The PDK used here is ASAP7 with modified .lib files: the timing, capacitance and power values were changed, while the .lef, .gds and wire RC files are unchanged. All results below are for the modified .lib, and differ from what the original PDK gives.

### config.mk
export PLATFORM = asap7
export DESIGN_NAME = led_status_driver
export DESIGN_NICKNAME = d
export VERILOG_FILES = /design/src/rtl/led_status_pkg.sv /design/src/rtl/led_channel.sv /design/src/rtl/led_status_driver.sv
export SDC_FILE = /design/constraint.sdc
export NUM_CORES = 1
export LEC_CHECK = 0
export ABC_AREA = 1
export BC_NLDM_LIB_FILES = /design/modified/asap7sc7p5t_AO_RVT_FF_nldm_211120.lib /design/modified/asap7sc7p5t_INVBUF_RVT_FF_nldm_220122.lib /design/modified/asap7sc7p5t_OA_RVT_FF_nldm_211120.lib /design/modified/asap7sc7p5t_SIMPLE_RVT_FF_nldm_211120.lib /design/modified/asap7sc7p5t_SEQ_RVT_FF_nldm_220123.lib
export CAP_MARGIN = 20
export CORE_MARGIN = 1
export CORE_UTILIZATION = 33
export CORNER = BC
export CTS_CLUSTER_SIZE = 28
export DETAILED_ROUTE_END_ITERATION = 10
export DONT_BUFFER_PORTS = 1
export PLACE_DENSITY_LB_ADDON = 0.2
export SKIP_CTS_REPAIR_TIMING = 1
export SLEW_MARGIN = 20
export SYNTH_ARGS = -nofsm -noshare
export SYNTH_HDL_FRONTEND = slang
export SYNTH_HIERARCHICAL = 1
export SYNTH_MINIMUM_KEEP_SIZE = 0
export SYNTH_SLANG_ARGS = --single-unit
export TNS_END_PERCENT = 50
### constraint.sdc
# times in ps, capacitances in fF
create_clock -name clk -period 520 [get_ports clk]
set_input_delay 78 -clock clk [delete_from_list [all_inputs] [get_ports clk]]
set_output_delay 78 -clock clk [all_outputs]
set_load 1 [all_outputs]
### src/rtl/led_status_pkg.sv
// -----------------------------------------------------------------------------
// led_status_pkg
// Shared definitions for the LED status driver.
//   - MODE_OFF / MODE_ON / MODE_STRETCH / MODE_BLINK : 2-bit per-channel mode codes
//   - ch_state_t : stretch state of one channel (CH_IDLE, CH_HOLD)
//   - cnt_width() : bits needed for a counter that runs 0..count-1 (minimum 1)
// -----------------------------------------------------------------------------
package led_status_pkg;

   typedef logic [1:0] mode_t;

   localparam mode_t MODE_OFF     = 2'b00;
   localparam mode_t MODE_ON      = 2'b01;
   localparam mode_t MODE_STRETCH = 2'b10;
   localparam mode_t MODE_BLINK   = 2'b11;

   typedef enum logic {
      CH_IDLE = 1'b0,
      CH_HOLD = 1'b1
   } ch_state_t;

   // Width of a counter holding the values 0..count-1; never narrower than 1 bit.
   function automatic int cnt_width(input int count);
      return (count <= 2) ? 1 : $clog2(count);
   endfunction

endpackage

### src/rtl/led_channel.sv
// -----------------------------------------------------------------------------
// led_channel
// One LED channel: decodes the channel mode and owns the STRETCH state machine
// and its hold counter. The LED output is registered.
// Ports:
//   clk          in   system clock
//   reset        in   synchronous, active-high
//   mode         in   2-bit mode: OFF, ON, STRETCH, BLINK
//   evt          in   event level/pulse for STRETCH mode
//   tick         in   one-cycle timebase pulse
//   blink_phase  in   shared blink phase
//   gate         in   brightness gate (constant 1 when PWM is not built)
//   led          out  registered LED drive, active-high
// -----------------------------------------------------------------------------
module led_channel
   import led_status_pkg::*;
#(
   parameter int STRETCH_T = 50
) (
   input  logic  clk,
   input  logic  reset,
   input  mode_t mode,
   input  logic  evt,
   input  logic  tick,
   input  logic  blink_phase,
   input  logic  gate,
   output logic  led
);

   localparam int            SW     = cnt_width(STRETCH_T + 1);
   localparam logic [SW-1:0] S_LOAD = SW'(STRETCH_T);

   ch_state_t     st_q, st_d;
   logic [SW-1:0] cnt_q, cnt_d;
   logic          out_d;

   // Any mode other than STRETCH leaves state IDLE and the counter cleared, so a
   // mode change aborts a running hold and STRETCH is always entered from IDLE.
   always_comb begin
      // NOTE: every signal written here gets a default first, so no path can
      // leave it unassigned and infer a latch.
      st_d  = CH_IDLE;
      cnt_d = '0;
      out_d = 1'b0;
      unique case (mode)
         MODE_ON:    out_d = 1'b1;
         MODE_BLINK: out_d = blink_phase;
         MODE_STRETCH: begin
            st_d  = st_q;
            cnt_d = cnt_q;
            unique case (st_q)
               CH_IDLE: begin
                  if (evt) begin
                     st_d  = CH_HOLD;
                     cnt_d = S_LOAD;
                  end
               end
               CH_HOLD: begin
                  // Retrigger takes priority over both expiry and the tick decrement.
                  if (evt) begin
                     cnt_d = S_LOAD;
                  end else if (cnt_q == '0) begin
                     st_d = CH_IDLE;
                  end else if (tick) begin
                     cnt_d = cnt_q - SW'(1);
                  end
               end
               default: st_d = CH_IDLE;
            endcase
            out_d = (st_d == CH_HOLD);
         end
         default: out_d = 1'b0;
      endcase
   end

   always_ff @(posedge clk) begin
      // NOTE: state registers use non-blocking assignments so every flop samples
      // the values from before this edge, independent of statement order.
      if (reset) begin
         st_q  <= CH_IDLE;
         cnt_q <= '0;
         led   <= 1'b0;
      end else begin
         st_q  <= st_d;
         cnt_q <= cnt_d;
         led   <= out_d & gate;
      end
   end

endmodule

### src/rtl/led_status_driver.sv
// -----------------------------------------------------------------------------
// led_status_driver
// Board status indicator: NUM_LED channels, each off, on, event-stretched or
// blinking, plus a heartbeat divided down from an asynchronous slow clock.
// Holds the shared timebase prescaler, blink generator, heartbeat divider and
// optional PWM; per-channel behaviour lives in led_channel.
// Build option: define LED_PWM_EN to add the brightness port and PWM dimming.
// Ports:
//   clk          in   system clock
//   reset        in   synchronous, active-high
//   mode         in   2*NUM_LED  per channel [2i+1:2i]: 00 OFF, 01 ON, 10 STRETCH, 11 BLINK
//   evt          in   NUM_LED    per-channel event (named evt: 'event' is a reserved word)
//   half_period  in   BLINK_W    shared blink half-period in ticks; 0 behaves as 1
//   hb_src       in   1          asynchronous slow clock for the heartbeat
//   brightness   in   PWM_W      global duty (LED_PWM_EN only)
//   led          out  NUM_LED    registered LED drive, active-high
//   heartbeat    out  1          registered heartbeat square wave
//   tick         out  1          one-cycle timebase pulse
// -----------------------------------------------------------------------------
module led_status_driver
   import led_status_pkg::*;
#(
   parameter int NUM_LED   = 4,
   parameter int CLK_HZ    = 100000000,
   parameter int TICK_HZ   = 1000,
   parameter int STRETCH_T = 50,
   parameter int BLINK_W   = 16,
   parameter int HB_DIV    = 10000000,
   parameter int PWM_W     = 4
) (
   input  logic                 clk,
   input  logic                 reset,
   input  logic [2*NUM_LED-1:0] mode,
   input  logic [NUM_LED-1:0]   evt,
   input  logic [BLINK_W-1:0]   half_period,
   input  logic                 hb_src,
`ifdef LED_PWM_EN
   input  logic [PWM_W-1:0]     brightness,
`endif
   output logic [NUM_LED-1:0]   led,
   output logic                 heartbeat,
   output logic                 tick
);

   // ---------------------------------------------------------------- timebase
   localparam int               PRE_N   = CLK_HZ / TICK_HZ;
   localparam int               PRE_W   = cnt_width(PRE_N);
   localparam logic [PRE_W-1:0] PRE_MAX = PRE_W'(PRE_N - 1);

   logic [PRE_W-1:0] pre_cnt;

   always_ff @(posedge clk) begin
      if (reset) begin
         pre_cnt <= '0;
         tick    <= 1'b0;
      end else if (pre_cnt == PRE_MAX) begin
         pre_cnt <= '0;
         tick    <= 1'b1;
      end else begin
         pre_cnt <= pre_cnt + PRE_W'(1);
         tick    <= 1'b0;
      end
   end

   // ------------------------------------------------------------------- blink
   logic [BLINK_W-1:0] blink_cnt;
   logic [BLINK_W-1:0] blink_last;
   logic               blink_phase;

   // A zero half-period is treated as one tick.
   assign blink_last = (half_period == '0) ? '0 : half_period - BLINK_W'(1);

   // The >= compare lets a shortened half-period wrap on the very next tick
   // instead of running the counter all the way round.
   always_ff @(posedge clk) begin
      if (reset) begin
         blink_cnt   <= '0;
         blink_phase <= 1'b0;
      end else if (tick) begin
         if (blink_cnt >= blink_last) begin
            blink_cnt   <= '0;
            blink_phase <= ~blink_phase;
         end else begin
            blink_cnt <= blink_cnt + BLINK_W'(1);
         end
      end
   end

   // --------------------------------------------------------------- heartbeat
   localparam int              HB_W   = cnt_width(HB_DIV);
   localparam logic [HB_W-1:0] HB_MAX = HB_W'(HB_DIV - 1);

   logic            hb_s1, hb_s2, hb_s3;
   logic            hb_rise;
   logic [HB_W-1:0] hb_cnt;

   // hb_s1/hb_s2 synchronise the asynchronous source; hb_s3 holds the previous
   // synchronised level for edge detection.
   assign hb_rise = hb_s2 & ~hb_s3;

   always_ff @(posedge clk) begin
      if (reset) begin
         hb_s1     <= 1'b0;
         hb_s2     <= 1'b0;
         hb_s3     <= 1'b0;
         hb_cnt    <= '0;
         heartbeat <= 1'b0;
      end else begin
         hb_s1 <= hb_src;
         hb_s2 <= hb_s1;
         hb_s3 <= hb_s2;
         if (hb_rise) begin
            if (hb_cnt == HB_MAX) begin
               hb_cnt    <= '0;
               heartbeat <= ~heartbeat;
            end else begin
               hb_cnt <= hb_cnt + HB_W'(1);
            end
         end
      end
   end

   // --------------------------------------------------------------------- PWM
   logic gate;

`ifdef LED_PWM_EN
   logic [PWM_W-1:0] pwm_cnt;

   always_ff @(posedge clk) begin
      if (reset) begin
         pwm_cnt <= '0;
      end else begin
         pwm_cnt <= pwm_cnt + PWM_W'(1);
      end
   end

   // Full-scale brightness is forced fully on; a strict compare alone would
   // leave one dark slot per PWM period.
   assign gate = (brightness == '1) || (pwm_cnt < brightness);
`else
   assign gate = 1'b1;
`endif

   // ---------------------------------------------------------------- channels
   for (genvar i = 0; i < NUM_LED; i++) begin : g_ch
      led_channel #(
         .STRETCH_T (STRETCH_T)
      ) u_ch (
         .clk         (clk),
         .reset       (reset),
         .mode        (mode[2*i +: 2]),
         .evt         (evt[i]),
         .tick        (tick),
         .blink_phase (blink_phase),
         .gate        (gate),
         .led         (led[i])
      );
   end

endmodule

### asap7_excerpts/config.mk
# Excerpt of asap7/config.mk
# The design's config.mk overrides what is set with ?=.
export DONT_USE_CELLS          = *x1p*_ASAP7* *xp*_ASAP7*
export DONT_USE_CELLS          += SDF* ICG*
export PLACE_DENSITY ?= 0.60
export MIN_ROUTING_LAYER       ?= M2
export MIN_CLK_ROUTING_LAYER   ?= M4
export MAX_ROUTING_LAYER       ?= M7
### asap7_excerpts/tech.lef
# Excerpt of asap7/lef/asap7_tech_1x_201209.lef
LAYER M1
  TYPE ROUTING ;
  DIRECTION VERTICAL ;
  PITCH 0.036 ;
  WIDTH 0.018 ;
END M1
LAYER M2
  TYPE ROUTING ;
  DIRECTION HORIZONTAL ;
  WIDTH 0.018 ;
  PITCH 0.045 0.036 ;
END M2
LAYER M3
  TYPE ROUTING ;
  DIRECTION VERTICAL ;
  PITCH 0.036 ;
  WIDTH 0.018 ;
END M3
LAYER M4
  TYPE ROUTING ;
  DIRECTION HORIZONTAL ;
  PITCH 0.048 ;
  WIDTH 0.024 ;
END M4
LAYER M5
  TYPE ROUTING ;
  DIRECTION VERTICAL ;
  PITCH 0.048 ;
  WIDTH 0.024 ;
END M5
LAYER M6
  TYPE ROUTING ;
  DIRECTION HORIZONTAL ;
  PITCH 0.064 ;
  WIDTH 0.032 ;
END M6
LAYER M7
  TYPE ROUTING ;
  DIRECTION VERTICAL ;
  PITCH 0.064 ;
  WIDTH 0.032 ;
  TYPE ROUTING ;
  DIRECTION VERTICAL ;
END M7
# Excerpt of asap7/lef/asap7sc7p5t_28_R_1x_220121a.lef
SITE asap7sc7p5t
  CLASS CORE ;
  SIZE 0.054 BY 0.270 ;
END asap7sc7p5t
### asap7_excerpts/setRC.tcl
# Excerpt of asap7/setRC.tcl
# Resistance in kohm and capacitance in fF, per um of wire. Final timing uses extracted values instead.
set_layer_rc -layer M2 -resistance 4.62311E-02 -capacitance 1.84542E-01
set_layer_rc -layer M3 -resistance 3.63251E-02 -capacitance 1.53955E-01
set_layer_rc -layer M4 -resistance 2.03083E-02 -capacitance 1.89434E-01
set_layer_rc -layer M5 -resistance 1.93005E-02 -capacitance 1.71593E-01
set_layer_rc -layer M6 -resistance 1.18619E-02 -capacitance 1.76146E-01
set_layer_rc -layer M7 -resistance 1.25311E-02 -capacitance 1.47030E-01
set_wire_rc -signal -resistance 3.23151E-02 -capacitance 1.73323E-01
set_wire_rc -clock -resistance 5.13971E-02 -capacitance 1.44549E-01
### asap7_excerpts/modified/cells.lib
/* modified .lib: these are not the original PDK's values */
/* Excerpt of the modified library that the flow read. Cells: for some kinds of gate, the type with
   the most total area after synthesis of run 1. It also covers part of the worst setup path after
   layout of run 1. Some of that path's arcs have their delay table, with only the index points near
   the path's slews and loads. Of an arc's conditions, only those that set its delay on the path are
   kept. The other tables are samples, cut to their first index points. All files have the units and
   conditions of the first. Everything else is left out. */
/* /design/modified/asap7sc7p5t_AO_RVT_FF_nldm_211120.lib (modified) */
library (asap7sc7p5t_AO_RVT_FF_nldm_211120) {
  delay_model : table_lookup;
  capacitive_load_unit (1,ff);
  leakage_power_unit : "1pW";
  time_unit : "1ps";
  voltage_unit : "1V";
  nom_voltage : 0.77;
  lu_table_template (delay_template_7x7_x1) {
    variable_1 : input_net_transition;
    variable_2 : total_output_net_capacitance;
  }
  cell (AOI21x1_ASAP7_75t_R) {
    area : 0.11664;
    leakage_power () {
      value : 84.8322;
    }
    pin (Y) {
      direction : output;
      function : "(!A1 * !B) + (!A2 * !B)";
      timing () {
        related_pin : "A1";
        timing_sense : negative_unate;
        timing_type : combinational;
        cell_rise (delay_template_7x7_x1) {
          index_1 ("5, 10");
          index_2 ("0.36, 0.72");
          values ( \
            "6.98272, 8.19511", \
            "8.08277, 9.43057" \
          );
        }
      }
    }
    pin (A1) {
      direction : input;
      capacitance : 1.1902;
    }
    pin (A2) {
      direction : input;
      capacitance : 1.04618;
    }
    pin (B) {
      direction : input;
      capacitance : 1.19196;
    }
  }
}
/* /design/modified/asap7sc7p5t_INVBUF_RVT_FF_nldm_220122.lib (modified) */
library (asap7sc7p5t_INVBUF_RVT_FF_nldm_211120) {
  lu_table_template (delay_template_7x7_x1) {
    variable_1 : input_net_transition;
    variable_2 : total_output_net_capacitance;
  }
  cell (BUFx6f_ASAP7_75t_R) {
    area : 0.1458;
    leakage_power () {
      value : 313.116;
    }
    pin (Y) {
      direction : output;
      function : "A";
      timing () {
        related_pin : "A";
        timing_sense : positive_unate;
        timing_type : combinational;
        cell_rise (delay_template_7x7_x1) {
          index_1 ("5, 10");
          index_2 ("2.88, 5.76, 11.52");
          values ( \
            "8.60829, 9.91629, 12.1782", \
            "9.8215, 11.1229, 13.3651" \
          );
        }
      }
    }
    pin (A) {
      direction : input;
      capacitance : 1.35982;
    }
  }
  cell (INVx1_ASAP7_75t_R) {
    area : 0.04374;
    leakage_power () {
      value : 35.8778;
    }
    pin (Y) {
      direction : output;
      function : "!A";
    }
    pin (A) {
      direction : input;
      capacitance : 0.806785;
    }
  }
  cell (INVx2_ASAP7_75t_R) {
    area : 0.05832;
    pin (Y) {
      direction : output;
      function : "!A";
      timing () {
        related_pin : "A";
        timing_sense : negative_unate;
        timing_type : combinational;
        cell_fall (delay_template_7x7_x1) {
          index_1 ("5, 10, 20, 40");
          index_2 ("1.44, 2.88, 5.76");
          values ( \
            "2.77404, 3.84674, 5.94524", \
            "3.46512, 4.77416, 6.91709", \
            "4.35726, 6.1043, 8.77362", \
            "5.46823, 7.82924, 11.3934" \
          );
        }
      }
    }
    pin (A) {
      direction : input;
      capacitance : 1.55813;
    }
  }
}
/* /design/modified/asap7sc7p5t_OA_RVT_FF_nldm_211120.lib (modified) */
library (asap7sc7p5t_OA_RVT_FF_nldm_211120) {
  lu_table_template (delay_template_7x7_x1) {
    variable_1 : input_net_transition;
    variable_2 : total_output_net_capacitance;
  }
  cell (OAI21x1_ASAP7_75t_R) {
    area : 0.11664;
    leakage_power () {
      value : 120.878;
    }
    pin (Y) {
      direction : output;
      function : "(!A1 * !A2) + (!B)";
      timing () {
        related_pin : "B";
        timing_sense : negative_unate;
        timing_type : combinational;
        when : "(!A1 * A2)";
        cell_fall (delay_template_7x7_x1) {
          index_1 ("10, 20, 40, 80");
          index_2 ("1.44, 2.88, 5.76, 11.52");
          values ( \
            "6.4634, 8.48541, 12.5331, 20.4758", \
            "8.09984, 10.511, 14.6192, 22.5299", \
            "10.2163, 13.3564, 18.5052, 26.7915", \
            "12.8135, 16.9811, 23.6344, 34.4025" \
          );
        }
      }
    }
    pin (A1) {
      direction : input;
      capacitance : 1.2516;
    }
    pin (A2) {
      direction : input;
      capacitance : 1.08971;
    }
    pin (B) {
      direction : input;
      capacitance : 1.39268;
    }
  }
}
/* /design/modified/asap7sc7p5t_SIMPLE_RVT_FF_nldm_211120.lib (modified) */
library (asap7sc7p5t_SIMPLE_RVT_FF_nldm_250407) {
  lu_table_template (delay_template_7x7) {
    variable_1 : input_net_transition;
    variable_2 : total_output_net_capacitance;
  }
  power_lut_template (power_template_7x7) {
    variable_1 : input_transition_time;
    variable_2 : total_output_net_capacitance;
  }
  cell (AND2x2_ASAP7_75t_R) {
    area : 0.08748;
    cell_leakage_power : 198.315;
    leakage_power () {
      value : 198.315;
    }
    pin (Y) {
      direction : output;
      function : "(A * B)";
      timing () {
        related_pin : "A";
        timing_sense : positive_unate;
        timing_type : combinational;
        cell_rise (delay_template_7x7) {
          index_1 ("5, 10");
          index_2 ("1.44, 2.88");
          values ( \
            "11.7278, 13.736", \
            "12.5106, 14.5169" \
          );
        }
      }
    }
    pin (A) {
      direction : input;
      capacitance : 0.650356;
    }
    pin (B) {
      direction : input;
      capacitance : 0.663563;
    }
  }
  cell (NAND2x1_ASAP7_75t_R) {
    area : 0.08748;
    cell_leakage_power : 118.297;
    leakage_power () {
      value : 118.297;
    }
    pin (Y) {
      direction : output;
      function : "(!A) + (!B)";
      internal_power () {
        related_pin : "B";
        rise_power (power_template_7x7) {
          index_1 ("5, 10");
          index_2 ("0.72, 1.44");
          values ( \
            "0.453236, 0.495534", \
            "0.413378, 0.450076" \
          );
        }
      }
    }
    pin (A) {
      direction : input;
      capacitance : 1.20846;
    }
    pin (B) {
      direction : input;
      capacitance : 1.21022;
    }
  }
  cell (NAND2x2_ASAP7_75t_R) {
    area : 0.1458;
    pin (Y) {
      direction : output;
      function : "(!A) + (!B)";
      timing () {
        related_pin : "A";
        timing_sense : negative_unate;
        timing_type : combinational;
        cell_rise (delay_template_7x7) {
          index_1 ("5, 10, 20");
          index_2 ("5.76, 11.52, 23.04, 46.08");
          values ( \
            "8.99996, 14.0822, 24.1734, 44.3091", \
            "10.1111, 15.2089, 25.313, 45.4517", \
            "12.3862, 17.4999, 27.6236, 47.7712" \
          );
        }
      }
    }
    pin (A) {
      direction : input;
      capacitance : 2.35098;
    }
    pin (B) {
      direction : input;
      capacitance : 2.48837;
    }
  }
  cell (NOR2x1_ASAP7_75t_R) {
    area : 0.08748;
    cell_leakage_power : 50.0015;
    leakage_power () {
      value : 50.0015;
    }
    pin (Y) {
      direction : output;
      function : "(!A * !B)";
      timing () {
        related_pin : "A";
        timing_sense : negative_unate;
        timing_type : combinational;
        cell_rise (delay_template_7x7) {
          index_1 ("5, 10, 20");
          index_2 ("0.72, 1.44");
          values ( \
            "4.32459, 5.52863", \
            "5.10138, 6.34385", \
            "6.10214, 7.5835" \
          );
        }
      }
      internal_power () {
        related_pin : "B";
        rise_power (power_template_7x7) {
          index_1 ("5, 10");
          index_2 ("0.72, 1.44, 2.88");
          values ( \
            "0.710988, 0.727419, 0.740634", \
            "0.69272, 0.706346, 0.724303" \
          );
        }
      }
    }
    pin (A) {
      direction : input;
      capacitance : 1.10033;
    }
    pin (B) {
      direction : input;
      capacitance : 1.11523;
    }
  }
  cell (OR2x2_ASAP7_75t_R) {
    area : 0.08748;
    cell_leakage_power : 131.363;
    leakage_power () {
      value : 131.363;
    }
    pin (Y) {
      direction : output;
      function : "(A) + (B)";
      timing () {
        related_pin : "A";
        timing_sense : positive_unate;
        timing_type : combinational;
        cell_rise (delay_template_7x7) {
          index_1 ("5, 10");
          index_2 ("1.44, 2.88, 5.76");
          values ( \
            "8.85589, 10.3162, 12.8905", \
            "9.82353, 11.28, 13.8591" \
          );
        }
      }
    }
    pin (A) {
      direction : input;
      capacitance : 0.694684;
    }
    pin (B) {
      direction : input;
      capacitance : 0.692171;
    }
  }
  cell (TIEHIx1_ASAP7_75t_R) {
    area : 0.04374;
    cell_leakage_power : 1.84212;
    leakage_power () {
      value : 1.84212;
    }
    pin (H) {
      direction : output;
      function : "1";
    }
  }
  cell (XOR2x2_ASAP7_75t_R) {
    area : 0.16038;
    cell_leakage_power : 280.742;
    leakage_power () {
      value : 280.742;
    }
    pin (Y) {
      direction : output;
      function : "(A * !B) + (!A * B)";
      timing () {
        related_pin : "A";
        timing_sense : non_unate;
        timing_type : combinational;
        cell_rise (delay_template_7x7) {
          index_1 ("5, 10, 20");
          index_2 ("1.44, 2.88, 5.76");
          values ( \
            "25.1139, 27.9245, 32.7092", \
            "26.7091, 29.5243, 34.3079", \
            "29.4835, 32.3011, 37.0877" \
          );
        }
      }
    }
    pin (A) {
      direction : input;
      capacitance : 1.31449;
    }
    pin (B) {
      direction : input;
      capacitance : 1.4279;
    }
  }
}
/* /design/modified/asap7sc7p5t_SEQ_RVT_FF_nldm_220123.lib (modified) */
library (asap7sc7p5t_SEQ_RVT_FF_nldm_220123) {
  lu_table_template (delay_template_7x7) {
    variable_1 : input_net_transition;
    variable_2 : total_output_net_capacitance;
  }
  power_lut_template (passive_power_template_7x1) {
    variable_1 : input_transition_time;
  }
  cell (DFFHQNx1_ASAP7_75t_R) {
    area : 0.2916;
    leakage_power () {
      value : 200.428;
    }
    pin (QN) {
      direction : output;
      function : "IQN";
      timing () {
        related_pin : "CLK";
        timing_sense : non_unate;
        timing_type : rising_edge;
        cell_rise (delay_template_7x7) {
          index_1 ("5, 10");
          index_2 ("0.72, 1.44");
          values ( \
            "28.6917, 31.5233", \
            "30.0286, 32.8264" \
          );
        }
      }
    }
    pin (CLK) {
      direction : input;
      capacitance : 0.54289;
      internal_power () {
        when : "(!D * !QN)";
        fall_power (passive_power_template_7x1) {
          index_1 ("5, 10");
          values ( \
            "0.978117, 0.970222" \
          );
        }
      }
    }
    pin (D) {
      direction : input;
      capacitance : 0.646204;
    }
    ff (IQN,IQNN) {
      clocked_on : "CLK";
      next_state : "!D";
    }
  }
}
The following results are with the modified .lib, not the original.
# Word level (Yosys, flattened, before mapping)

Index checks and enable logic that the tools add are counted.

Flip-flop bits (word level): 95
Input port bits: 31

Magnitude comparators: 1
Eq/ne operators: 26
Reduce and logical (&&, ||, !) cells: 16
Bitwise operators: 12
Add/sub/neg operators: 8
Muxes and demuxes: 44

Operators by type and width:

| operator                                           | count |
|---|---|
| two-way mux 6 bit                                  | 16 |
| one-hot mux 6 bit (2 select lines)                 | 4 |
| two-way mux 16 bit                                 | 2 |
| adder 24 x 1 -> 24 bit, second input constant      | 1 |
| == test 24 bit, second input constant              | 1 |
| zero test 6 bit                                    | 4 |
| two-way mux 24 bit                                 | 1 |
| != test 3 bit, second input constant               | 8 |
| subtractor 6 x 1 -> 6 bit, second input constant   | 4 |
| adder 17 x 1 -> 17 bit, second input constant      | 1 |
| == test 17 bit, second input constant              | 1 |
| adder 16 x 1 -> 16 bit, second input constant      | 1 |
| == test 2 bit, second input constant               | 8 |
| greater-or-equal comparator 16 bit                 | 1 |
| zero test 16 bit                                   | 1 |
| subtractor 16 x 1 -> 16 bit, second input constant | 1 |
| two-way mux 1 bit                                  | 13 |
| one-hot mux 1 bit (3 select lines)                 | 4 |
| AND reduction 3 bit                                | 4 |
| inverter 1 bit                                     | 11 |
| OR reduction 2 bit                                 | 5 |
| == test 2 x 1 -> 1 bit, second input constant      | 4 |
| != test 2 bit, second input constant               | 4 |
| one-hot mux 1 bit (2 select lines)                 | 4 |
| other kinds (2)                                    | 3 |

# Longest topological paths before layout

Gate-level depths: netlist of run 1.

Depth after elaboration: 5
Depth in mapped cells: 17
Mapped depth without buffers: 16

# Modules after synthesis

The synthesis of run 1 kept the hierarchy.

By module, submodules not included:

| module            | seq. area each (um2) | times used | cells an instance | area each (um2) |
|---|---|---|---|---|
| led_status_driver | 18.371               | 1          | 519               | 61.571 |
| led_channel       | 2.333                | 4          | 68                | 8.471 |

# Least setup slack after synthesis of run 1

Ideal clock, no wire load.

Path type: input port to flip-flop
Start: input half_period[10]
End: register blink_cnt[10]
Cell stages on the path: 16
Required time: 507.4 ps
Arrival time: 227.0 ps
Slack: 280.4 ps
Path buffers: 2
Path through: BUFx6f > NOR2x1 > NAND2x1 > NOR2x1 > NAND2x2 > OAI21x1 > NOR2x1 > NOR3x1 > NAND2x1 > NOR2x1 > NOR2x1 > NOR2x1 > OAI21x1 > NAND2x2 > BUFx12f > NOR2x2

Word-level cells in the longest chain between the ends: 4
Elaborated cells between the ends (all ways): 5
Those cells by class: add/sub: 1; order compare: 1; mux: 2; reduce/logical: 1

Ends and longest elaborated chain:

| element                                                         | RTL line                | text |
|---|---|---|
| start: declaration                                              | led_status_driver.sv:35 | `input logic [BLINK_W-1:0] half_period,` |
| subtractor 16 x 1 -> 16 bit or zero test 16 bit (tied branches) | led_status_driver.sv:71 | `assign blink_last = (half_period == '0) ? '0 : half_period - BLINK_W'(1);` |
| two-way mux 16 bit *                                            | led_status_driver.sv:71 |  |
| greater-or-equal comparator 16 bit *                            | led_status_driver.sv:80 | `if (blink_cnt >= blink_last) begin` |
| two-way mux 16 bit *                                            | led_status_driver.sv:80 |  |
| end signal: assignment                                          | led_status_driver.sv:84 | `blink_cnt <= blink_cnt + BLINK_W'(1);` |
| end: declaration                                                | led_status_driver.sv:66 | `logic [BLINK_W-1:0] blink_cnt;` |

Mark *: on every way between the ends. The rest lies on a longest branch, timed or not.
A chain may end at the register's enable or synchronous reset.

# Worst setup path after layout of run 1

Start: input half_period[0]
End: register blink_cnt[13]

Same word-level chain as after synthesis.

# Cells and area after synthesis of run 1, for the excerpt's cell types

Cells by type:

| cell                          | count | total area (um2) |
|---|---|---|
| DFFHQNx1                      | 95    | 27.702 |
| NOR2x1                        | 170   | 14.872 |
| NAND2x1                       | 87    | 7.611 |
| OAI21x1                       | 63    | 7.348 |
| INVx1                         | 110   | 4.811 |
| AND2x2                        | 30    | 2.624 |
| XOR2x2                        | 15    | 2.406 |
| NAND2x2                       | 15    | 2.187 |
| OR2x2                         | 11    | 0.962 |
| BUFx6f                        | 5     | 0.729 |
| AOI21x1                       | 6     | 0.700 |
| INVx2                         | 3     | 0.175 |
| TIEHIx1                       | 1     | 0.044 |
| types not in the excerpt (20) | 180   | 23.284 |
| all cells                     | 791   | 95.455 |

# Cell delays on the worst setup path of the routed design of run 1

Extracted parasitics: loads include the wires, and delays are computed at the effective capacitance, not at the whole load.

Path type: input port to flip-flop
Arrival at the input port: 78.0 ps

Arc by arc:

| cell    | arc     | transitions  | wire delay to the input (ps) | input slew (ps) | output load (fF) | arc delay (ps) | arrival at the output (ps) |
|---|---|---|---|---|---|---|---|
| NOR2x2  | A -> Y  | rise -> fall | 0.2                          | 0.6             | 6.05             | 6.4            | 84.5 |
| NAND2x2 | A -> Y  | fall -> rise | 1.5                          | 13.5            | 9.83             | 13.7           | 99.8 |
| NOR2x2  | A -> Y  | rise -> fall | 1.9                          | 24.9            | 7.02             | 12.3           | 113.9 |
| NAND2x2 | A -> Y  | fall -> rise | 0.4                          | 15.9            | 16.32            | 19.6           | 134.0 |
| OAI21x1 | B -> Y  | rise -> fall | 2.8                          | 39.0            | 3.68             | 14.5           | 151.4 |
| NAND2x2 | B -> Y  | fall -> rise | 0.2                          | 19.1            | 2.74             | 8.1            | 159.7 |
| INVx2   | A -> Y  | rise -> fall | 0.2                          | 10.7            | 2.67             | 4.6            | 164.5 |
| NOR2x1  | B -> Y  | fall -> rise | 0.1                          | 5.8             | 1.27             | 4.8            | 169.5 |
| NAND2x1 | A -> Y  | rise -> fall | 0.1                          | 7.3             | 1.29             | 4.8            | 174.3 |
| OAI21x1 | A1 -> Y | fall -> rise | 0.1                          | 6.4             | 1.11             | 6.2            | 180.7 |
| NOR2x1  | A -> Y  | rise -> fall | 0.1                          | 8.4             | 1.38             | 6.0            | 186.8 |
| NOR2x1  | A -> Y  | fall -> rise | 0.2                          | 7.3             | 1.30             | 5.6            | 192.6 |
| OAI21x1 | A1 -> Y | rise -> fall | 0.1                          | 7.1             | 4.53             | 9.5            | 202.2 |
| NAND2x2 | B -> Y  | fall -> rise | 0.3                          | 22.5            | 31.75            | 33.0           | 235.6 |
| NOR2x1  | A -> Y  | rise -> fall | 4.5                          | 72.9            | 0.73             | 10.9           | 251.0 |

Arrival time: 251.0 ps
Required time: 555.7 ps
Slack: 304.7 ps

The following results are with the modified .lib, not the original.
==> results list, run 1 <==
- STA classifies the critical path endpoint as a flop.
- Via count: ~5500
* Maximum fanout along the worst path: 16
- Hold Fails Final Rpt: 0
- The root buffer cell chosen for the clock tree is BUFx4_ASAP7_75t_R.
- Skew final: 2.79 ps
* Core area: 284 um2
- Post-DR wirelength/cell: 1.57 um
- After the last flow step, the layout net total stands at 823.
* Post-synth top flop: DFFHQNx1_ASAP7_75t_R
- Initial DRT Pass Iterations: 3
* Number of register bits inferred by synthesis: 95
- Async SR Flop Fraction: 0
* Count of antenna-violating nets left after detailed routing: 0
- Top-level port count: 37
* Die extent in y: 19.0 um
* Synth Instances: 791
* DR DRC count: 0
- In this run, the number of DRC markers left after iteration 0 of detailed routing was slightly below 60.
- Mapped Area: 95.5 um2
* Fraction of power consumed by combinational cells: 0.103
* Initial core utilization: 0.336
- Post-DR vias/cell: 6.01
* Clock network power share: 0.261
- Counting the fill cells in the layout gives 1441.
* Worst hold margin: 26.0 ps
- Distinct cell type count after synthesis: 33
- Wire length of the first global-routing pass: 2.45 mm
* # diodes: 0
- The number of max-slew violations in the final report was 0.
- Pin count of the biggest net entering global routing: 20
- Final setup violation count: 0
- Final setup TNS: 0 ps
- P_leak: just over 80 nW
- The setup check on the worst reg-to-reg path leaves a slack of roughly 340 ps.
- Summed over all nets, the switching power comes to 133 uW.
- Tightest Hold Check Type: reg2reg
- Share of power burned in registers: 0.636
- Vias in the first global route: ~5500
- The critical path starts at half_period[0].
- Of the available clock period, the critical path in the final layout requires 0.414.
- Summed over all layers, the routed wires come to 1.44 mm.
- Routability-driven placement finished with a final weighted congestion of 0.517.
- At the worst endpoint, the required time is 556 ps.
* End point of the critical path: blink_cnt[13]
- Overall die area: 361 um2
- Dividing the synthesized area by the synthesized cell count gives ~0.12 um2.
- Data arrival time of the worst path: 251 ps
- The clock period could shrink to 215 ps.
- Power spread over the standard cell area amounts to 5960 nW/um2.
* Max-cap check violation count: 0
- The worst-case IR drop observed on VDD is 1640 uV.
- Clock tree synthesis inserted a total of 9 buffers.
* Clock latency on the worst-skew pair: 38 ps
* Number of cells in the finished layout apart from fillers: roughly 920
- Post-synthesis sequential area ratio: 0.290
* Die extent in x: 19.0 um
- Along the worst hold path, the cell count comes to 1.
- The internal portion of the total power is roughly 460 uW.
* CTS Sinks: 95
- After detailed placement, the design holds a cell count of 905.
* Total routing usage reported by global routing: 0.0512
- The endpoint identified for the worst register-to-register timing path is pre_cnt[16].
- Count of warnings emitted by yosys: 36
- Worst setup path class: in2reg
- After global routing the overflow that remains totals 0.
- Sum of net half-perimeters after detailed placement: between 1 and 1.5 mm
* Post-layout util: 0.349
* Share of post-route cells with drive strength above 1: 0.192
- Clock input transition at the sequential cells of the worst setup and hold paths: roughly 17 ps
* Post-layout total power: 590 uW
- TritonCTS built the clock tree.
- At the pin with the least slew margin, the transition time is 72.9 ps.
* Status: finished, final reports clean
- Setup repair after global routing missed its margin: no
- Area growth from synthesis to layout: 3.65%
- R2R cell count: 13
* Maximum clock rate: 4640 MHz
* Net switching share of the total power: 0.225
* Origin of the critical flop-to-flop path: pre_cnt[0]
- In this run the core area contains 62 standard-cell rows.
* Relative max-transition margin: 0.772
* Number of H-tree branching levels: 3
- STA classifies the critical path startpoint as an input port.
- In this run the deepest clock path goes through 2 buffers.
* Buffers on Ports: 0
[through the flow]
stage | setup WS (ps) | area [um2]
floorplan | 280 | 95.6
global placement | 263 | 97.6
detailed placement | 262 | 97.6
CTS | 308 | 98.9
global route | 299 | 98.9
finish | 305 | 98.9
[routing by layer]
layer  global-route usage  up-vias  wire [um]
M4                 0.0171       33         63
M5                 0.0135        0         43
M3                  0.102       98        679
M2                  0.117     2914        656
M1                      -     2478          -
M6                      0        0          0
M7                      0        -          0
[registers in the layout, indices dropped and copies added (netlist names)]
| signal | cells |
|---|---|
| blink_cnt | 16 |
| pre_cnt | 17 |
| g_ch.u_ch/cnt_q | 24 |
| g_ch.u_ch/st_q | 4 |
| hb_cnt | 24 |
| blink_phase | 1 |
| tick | 1 |
| hb_s1 | 1 |
| g_ch.u_ch/led | 4 |
| hb_s2 | 1 |
| heartbeat | 1 |
| hb_s3 | 1 |
[worst min path at each step]
stage,startpoint,to,slack [ps]
after global routing,hb_s1,hb_s2,28
final,hb_s1,hb_s2,26
after CTS,hb_s1,hb_s2,26
after global placement,hb_s1,hb_s2,26
after detailed placement,hb_s1,hb_s2,26
after floorplan,hb_s1,hb_s2,25
[logic make-up after synthesis]
kind of cell	count (synthesis)	synth area share
other cells	1	0.000458
xor+xnor	17	0.0286
flops	95	0.290
simple gates	447	0.488
compound gates	104	0.123
buf+inv	127	0.0697
[power groups by stage]
stage | clock network [mW] | logic, mW | registers, mW
2_1_floorplan | 0 | 0.0641 | 0.388
3_3_place_gp | 0 | 0.0615 | 0.389
3_5_place_dp | 0 | 0.0614 | 0.389
4_1_cts | 0.159 | 0.0615 | 0.375
5_1_grt | 0.167 | 0.0638 | 0.375
6_report | 0.154 | 0.0609 | 0.375
[layout by cell type, fill, tap and decap left out]
cell,Yosys,final
NAND2x2_ASAP7_75t_R,15,15
AND3x1_ASAP7_75t_R,30,30
INVx4_ASAP7_75t_R,0,1
NOR3x1_ASAP7_75t_R,36,36
OAI22x1_ASAP7_75t_R,1,1
OR4x1_ASAP7_75t_R,8,8
OA211x2_ASAP7_75t_R,4,4
OA21x2_ASAP7_75t_R,24,24
OR5x1_ASAP7_75t_R,4,4
NAND3x1_ASAP7_75t_R,15,15
INVx5_ASAP7_75t_R,1,1
NOR2x2_ASAP7_75t_R,30,30
INVx2_ASAP7_75t_R,3,6
DFFHQNx1_ASAP7_75t_R,95,95
AO21x1_ASAP7_75t_R,5,5
NOR2x1_ASAP7_75t_R,170,170
AND4x1_ASAP7_75t_R,6,6
AND2x2_ASAP7_75t_R,30,30
BUFx4_ASAP7_75t_R,0,9
INVx1_ASAP7_75t_R,110,110
NAND2x1_ASAP7_75t_R,87,87
AND5x1_ASAP7_75t_R,1,1
TIEHIx1_ASAP7_75t_R,1,4
AOI21x1_ASAP7_75t_R,6,6
OAI21x1_ASAP7_75t_R,63,63
XOR2x2_ASAP7_75t_R,15,15
OR2x2_ASAP7_75t_R,11,11
AOI211x1_ASAP7_75t_R,1,1
BUFx4f_ASAP7_75t_R,1,1
XNOR2x2_ASAP7_75t_R,2,2
NOR3x2_ASAP7_75t_R,4,4
[synth_stat cells, drive strengths merged, types with 2 or more instances]
cell,instances,area (um2)
NOR2,200,19.2
INV,114,5.09
NAND2,102,9.80
DFFHQN,95,27.7
OAI21,63,7.35
NOR3,40,6.94
AND2,30,2.62
AND3,30,2.62
OA21,24,2.45
NAND3,15,2.41
XOR2,15,2.41
BUF,13,1.56
OR2,11,0.962
OR4,8,0.816
AND4,6,0.612
AOI21,6,0.700
AO21,5,0.437
OA211,4,0.467
OR5,4,0.467
XNOR2,2,0.321
[layout make-up]
type / instances / area (um2) / area share
Clock buffer: 10 / 1.04 / 0.0105
Clock inverter: 4 / 0.262 / 0.00265
Multi-Input combinational cell: 568 / 61.1 / 0.617
Inverter: 114 / 5.09 / 0.0514
Tie cell: 4 / 0.175 / 0.00177
Tap cell: 124 / 3.62 / 0.0365
Sequential cell: 95 / 27.7 / 0.280
[worst max-delay path, cell delays in order]
cell and delay (ps):
NOR2x2_ASAP7_75t_R 6, NAND2x2_ASAP7_75t_R 14, NOR2x2_ASAP7_75t_R 12, NAND2x2_ASAP7_75t_R 20, OAI21x1_ASAP7_75t_R 15, NAND2x2_ASAP7_75t_R 8, INVx2_ASAP7_75t_R 5, NOR2x1_ASAP7_75t_R 5
NAND2x1_ASAP7_75t_R 5, OAI21x1_ASAP7_75t_R 6, NOR2x1_ASAP7_75t_R 6, NOR2x1_ASAP7_75t_R 6, OAI21x1_ASAP7_75t_R 10, NAND2x2_ASAP7_75t_R 33, NOR2x1_ASAP7_75t_R 11
Power figures use the tool's default switching activity.
==> run 2: changes to the inputs <==
==> constraint.sdc (replaced) <==
# times in ps, capacitances in fF
create_clock -name clk -period 220 [get_ports clk]
set_input_delay 33 -clock clk [delete_from_list [all_inputs] [get_ports clk]]
set_output_delay 33 -clock clk [all_outputs]
set_load 1 [all_outputs]
The following results are with the modified .lib, not the original.
==> run 2 against run 1 <==
Net effect: core utilization increased by 0.69 points; sequential power increased by 140%; critical path depth decreased by 2; register-to-register slack got worse by 300 ps; critical endpoint is now pre_cnt[16]; largest cell class unchanged; first-iteration DRC count increased by 5.1%; die area unchanged; global-route usage about the same.
==> results list, run 2 (synthesized netlist as in run 1, its figures left out) <==
- The flow ran to the end, and the final reports show no timing, DRC or antenna violations.
* CTS Sinks: 95
- The via count of the first global-routing pass came to 5368.
- Number of buffers created by CTS: 9
- The worst-case IR drop observed on VDD is 5010 uV.
* TritonCTS clock tree: done
- In this run the core area contains 62 standard-cell rows.
* Startpoint kind of the worst setup timing path: flop
- Share of post-route cells with drive strength above 1: 0.208
- Setup slack closes at 42.9 ps.
- The die is ~19 um tall.
- At the worst endpoint, the arrival time is 209 ps.
* Worst setup path class: reg2reg
- After detailed routing, the average wire length per cell comes to around 1.6 um.
- The placed instances occupy a cell area of 97.8 um2.
- Multi-input logic area: 61.1 um2
- # diodes: 0
- After detailed routing, the number of remaining DRC violations is 0.
- M4 usage in global routing: 0.0163
- After detailed routing, the number of vias per cell comes to 6.05.
- Clock tree buffer depth: 2
- Sum of net half-perimeters after detailed placement: 1.15 mm
- Overall power consumption after layout is estimated at around 1.6 mW.
- Power per cell area: roughly 16000 nW/um2
* P_leak: 83.2 nW
* Wire length of the first global-routing pass: 2.45 mm
- The total overflow left after global routing is 0.
- After routing the design area is 101 um2.
* Die extent in x: 19.0 um
- In the global route stage, M3 resource usage came out at 0.101.
* Relative max-transition margin: 0.765
- GR peak layer: M2
* Area taken by flip-flops and latches: 27.7 um2
- Pins over their slew limit: 0
- In the global route stage, M2 resource usage came out at 0.120.
- Entering global routing, the biggest net connects 20 pins.
* Least-Margin Pin Slew: 75.3 ps
- In the global route stage, overall resource usage came out at 0.0513.
- Top-level port count: 37
* Final worst-path cycle share: 0.805
- Min Clock Period, post-route: 177 ps
* Initial detailed-routing violation count: 62
- Skew final: between 4 and 5 ps
* Buffers on Ports: 0
- The first TritonRoute pass finished after 2 iterations.
* Worst EP required: 251 ps
- In the final layout, the registers with the most flip-flops are g_ch.u_ch/cnt_q (24), hb_cnt (24), pre_cnt (17).
- The net count of the finished layout is 837.
- The layout has 1394 filler cells.
- Once detail routing completed, the nets flagged for antenna violations numbered 0.
- The area growth from synthesis to layout is 5.71%.
* Setup repair after global routing missed its margin: no
- Final estimated routing congestion in global placement: 0.528
- Maximum fanout along the worst path: 4
- Final setup TNS: 0 ps
* Clock input transition at the sequential cells of the worst setup and hold paths: 20 ps
* Root Driver: BUFx4_ASAP7_75t_R
- The later pin in the worst-skew pair is clocked with a latency of 40 ps.
* Commonest cells after routing, fill and taps aside: NOR2x1_ASAP7_75t_R (170), INVx1_ASAP7_75t_R (110), DFFHQNx1_ASAP7_75t_R (95), NAND2x1_ASAP7_75t_R (87), OAI21x1_ASAP7_75t_R (63)
* Initial core utilization: 0.336
* Total Routed Length: 1.50 mm
- Tightest Hold Check Type: in2reg
- Before CTS, the worst setup slack after placement is 7.61 ps.
- Category of the worst setup path capture point: flop
* Overall die area: 361 um2
* Number of H-tree branching levels: 3
* Hold Fails Final Rpt: 0
* Max-cap check violation count: 0
* Core area: 284 um2
- Setup violations remaining at the end of the flow were counted as 0.
- Most common library cell in the layout ignoring fill and taps: NOR2x1_ASAP7_75t_R
* Via count: 5655
* Maximum clock rate: around 5600 MHz
[run 2: cell count changes in the layout (fill, tap and decap cells not counted), moves of 2 or more]
cell,before,now
INVx3_ASAP7_75t_R,0,2
INVx5_ASAP7_75t_R,1,3
INVx2_ASAP7_75t_R,6,3
BUFx2_ASAP7_75t_R,0,13
BUFx24_ASAP7_75t_R,0,2
BUFx3_ASAP7_75t_R,0,2
[run 2: critical path: stages (launching register included)]
cell	delay (ps)
DFFHQNx1_ASAP7_75t_R	42
OR4x1_ASAP7_75t_R	17
NOR3x1_ASAP7_75t_R	9
NAND2x1_ASAP7_75t_R	11
NOR2x1_ASAP7_75t_R	8
NAND2x1_ASAP7_75t_R	12
NOR2x1_ASAP7_75t_R	8
NAND2x1_ASAP7_75t_R	11
NOR3x1_ASAP7_75t_R	11
NAND3x1_ASAP7_75t_R	14
NOR2x1_ASAP7_75t_R	10
NOR2x1_ASAP7_75t_R	6
NOR2x1_ASAP7_75t_R	5
NOR2x1_ASAP7_75t_R	4
[run 2: routing by layer]
layer | wire length (um) | share of wire
M2 | 691 | 0.46
M3 | 711 | 0.47
M4 | 59 | 0.039
M5 | 37 | 0.025
M6 | 0 | 0
M7 | 0 | 0
[run 2: stage by stage]
step	hold slack, ps	std cells	utilization
2_1_floorplan	25.5	794	-
3_3_place_gp	25.9	907	0.345
3_5_place_dp	25.7	907	0.345
4_1_cts	-11.7	923	0.352
5_1_grt	2.46	935	0.356
6_report	3.58	935	0.356
[run 2: final timing paths]
check                           startpoint          end  slack, ps  depth (start not counted)
worst min register to register       hb_s1        hb_s2         24                          1
worst max-delay path            pre_cnt[0]  pre_cnt[16]         43                         13
worst max register to register  pre_cnt[0]  pre_cnt[16]         43                         13
worst min-delay path                 reset    hb_cnt[9]          4                          2
[run 2: where the power goes]
part	leakage (nW)	switching (mW)	internal, mW
Combinational	60.1	0.0858	0.0679
Clock	2.26	0.252	0.279
Sequential	20.8	0.00736	0.878
[run 2: area by class of cell]
cell class	instances	share of cell area
Clock buffer	12	0.0185
Multi-Input combinational cell	568	0.605
Timing Repair Buffer	14	0.0104
Clock inverter	4	0.00347
Inverter	114	0.0504
Tap cell	124	0.0358
Sequential cell	95	0.275
Tie cell	4	0.00173
==> run 3: changes to the inputs <==
==> constraint.sdc (replaced) <==
# times in ps, capacitances in fF
create_clock -name clk -period 159 [get_ports clk]
set_input_delay 23.85 -clock clk [delete_from_list [all_inputs] [get_ports clk]]
set_output_delay 23.85 -clock clk [all_outputs]
set_load 1 [all_outputs]
The following results are with the modified .lib, not the original.
==> run 3 against run 2 <==
Net effect: routed wire length rose by 1.9%; via count rose by 5.5%; combinational power rose by 59%; hold slack got worse by 2.1 ps; fmax rose by 16%; clock power rose by 26%; worst setup slack got worse by 36 ps; critical path type unchanged; largest power group unchanged; highest routed layer unchanged.
==> results list, run 3 (synthesized netlist as in run 1, its figures left out) <==
- The flow ran to the end, and the final reports show no timing, DRC or antenna violations.
- Core area: 284 um2
- Internal power comes to between 1.5 and 2 mW.
- For this design the top-level I/O count stands at 37.
- Detailed placement ended at an HPWL of between 1 and 1.5 mm.
* Startpoint kind of the worst setup timing path: flop
- Sum of overflow across all layers after global routing: 0
- The clock passes through at most 2 buffers.
- Of all nets on the critical path, the largest fanout is 4.
* Launch instance of the worst min-delay path: evt[2]
- The final number of hold-violating endpoints was 0.
- Of the total power, combinational logic draws 0.114.
* Root Driver: BUFx4_ASAP7_75t_R
* Worst setup path class: reg2reg
- Pin count of the biggest net entering global routing: 20
* Power per cell area: 19800 nW/um2
- CTS Sinks: 95
- Sw Pwr: 501 uW
* Final estimated routing congestion in global placement: 0.525
- Detailed routing placed a total of 731 um of wire on M3.
- Number of H-tree branching levels: 3
- Summing over every cut layer, the via total after detailed routing is just under 6000.
* DR WL M4: 62 um
- Dividing the final minimum period by the clock period gives 0.958.
- Counting I/O delays and the setup requirement, the final critical path takes 152 ps.
- IR analysis of the VDD net gives a maximum drop of roughly 7900 uV.
- CP peak stage delay: 42 ps
- The first routing iteration left 90 violations.
- At the pin with the least slew margin, the transition time is 51.6 ps.
* Vias in the first global route: 5777
- R2R cell count: 11
- Worst EP required: between 150 and 200 ps
- The first global-routing pass estimated between 2 and 3 mm of wire.
- The worst hold path terminates at g_ch[2].u_ch/cnt_q[0].
- Clock latency on the worst-skew pair: approximately 40 ps
- In the final layout, the registers with the most flip-flops are g_ch.u_ch/cnt_q (24), hb_cnt (24), pre_cnt (17).
- Ordered cell list for the critical path: OR4x1 -> NOR3x1 -> NAND2x1 -> NOR2x1 -> NAND2x1 -> NOR3x1 -> NAND2x1 -> NOR2x1 -> NAND2x1 -> XOR2x2 -> NOR2x1
* Most numerous cell on the critical path: NAND2x1_ASAP7_75t_R
- Data arrival time of the worst path: 188 ps
- The share of total power dissipated in the clock network is 0.313.
* Standard-cell rows: 62
- STA classifies the critical path endpoint as a flop.
* Master of the slowest instance on the critical path: DFFHQNx1_ASAP7_75t_R
* Routed length on M2: 687 um
- DR DRC count: 0
* Pins over their slew limit: 0
* Share of power burned in registers: 0.572
* Buffers on Ports: 0
- Total power for the finished layout comes to about 2.1 mW.
- Leaving out fill and tap cells, the most frequent cell in the layout is NOR2x1_ASAP7_75t_R.
* Post-DR vias/cell: 5.88
- TritonCTS built the clock tree.
* Tightest Hold Check Type: in2reg
- Die extent in y: 19.0 um
- Post-DR wirelength/cell: 1.51 um
* Net switching share of the total power: 0.235
- The tool flagged a number of max-cap violations equal to 0.
- Clock-pin slew was measured on the worst setup and hold paths at 19 ps.
- The worst register-to-register path begins at blink_cnt[1].
- The first detailed-routing pass ran for 4 iterations.
- For this configuration, the core starts out at a cell density of 0.336.
- Maximum clock rate: 6570 MHz
- End of the worst register-to-register path: blink_cnt[13]
* Number of buffers created by CTS: 9
* Relative max-transition margin: 0.839
- Count of antenna-violating nets left after detailed routing: 0
- Total routing usage reported by global routing: 0.0522
- The net count of the finished layout is 917.
- In the final layout, the share of cells above drive strength 1 is 0.283.
- Summing all placed instances gives a cell area of 104 um2.
* Final setup violation count: 0
- The setup check on the worst reg-to-reg path leaves a slack of 7 ps.
- Overall die area: 361 um2
* Die extent in x: 19.0 um
- After routing the design area is 108 um2.
* P_leak: 94.8 nW
* Commonest cells after routing, fill and taps aside: NOR2x1_ASAP7_75t_R (168), INVx1_ASAP7_75t_R (110), DFFHQNx1_ASAP7_75t_R (95), NAND2x1_ASAP7_75t_R (86), BUFx3_ASAP7_75t_R (64)
* Setup repair after global routing missed its margin: yes
* Total Routed Length: 1.53 mm
- 0 antenna diodes ended up in the layout.
- Final setup TNS: 0 ps
- Skew final: 4.23 ps
- Hold depth: 3
- Relative to the synthesized area, the layout overhead comes to 13.2%.
-- run 3: metrics by stage --
stage	setup slack, ps	std cells	hold slack (ps)	util
2_1_floorplan	-19.8	794	19.5	-
3_3_place_gp	-13.3	971	21.4	0.366
3_5_place_dp	-15.0	971	21.4	0.366
4_1_cts	3.45	987	-23.0	0.373
5_1_grt	-0.556	1015	0.0460	0.381
6_report	6.69	1015	1.45	0.381
-- run 3: metal layers --
metal | global-route usage | share of wire | vias to the layer above
M7 | 0 | 0 | -
M6 | 0 | 0 | 0
M5 | 0.0142 | 0.030 | 0
M4 | 0.0187 | 0.041 | 28
M3 | 0.103 | 0.48 | 110
M2 | 0.118 | 0.45 | 3161
M1 | - | - | 2668
-- run 3: worst max path at each step --
stage / from / end / slack, ps / cells past startpoint
floorplan: half_period[1] / blink_cnt[10] / -20 / 16
global placement: half_period[6] / blink_cnt[11] / -13 / 16
detailed placement: half_period[6] / blink_cnt[10] / -15 / 16
CTS: pre_cnt[1] / pre_cnt[16] / 3 / 13
global route: blink_cnt[1] / blink_cnt[15] / -0.6 / 13
finish: blink_cnt[1] / blink_cnt[13] / 7 / 11
-- run 3: critical path, delay by kind of cell, from the launching register on --
kind,cells,cell delay (ps)
flops,1,42
xor+xnor,1,27
simple gates,10,78
-- run 3: area by class of cell --
class	count	area, um2
Inverter	114	5.09
Clock inverter	5	0.700
Timing Repair Buffer	94	8.08
Clock buffer	11	1.47
Multi-Input combinational cell	568	61.2
Fill cell	1519	176
Tie cell	4	0.175
Sequential cell	95	27.7
Tap cell	124	3.62
-- run 3: power by group through the flow --
stage               Sequential, mW  Clock, mW  Combinational, mW
floorplan                     1.27          0              0.211
CTS                           1.22      0.688              0.218
finish                        1.22      0.669              0.245
detailed placement            1.27          0              0.218
global placement              1.27          0              0.218
global route                  1.22      0.708              0.256
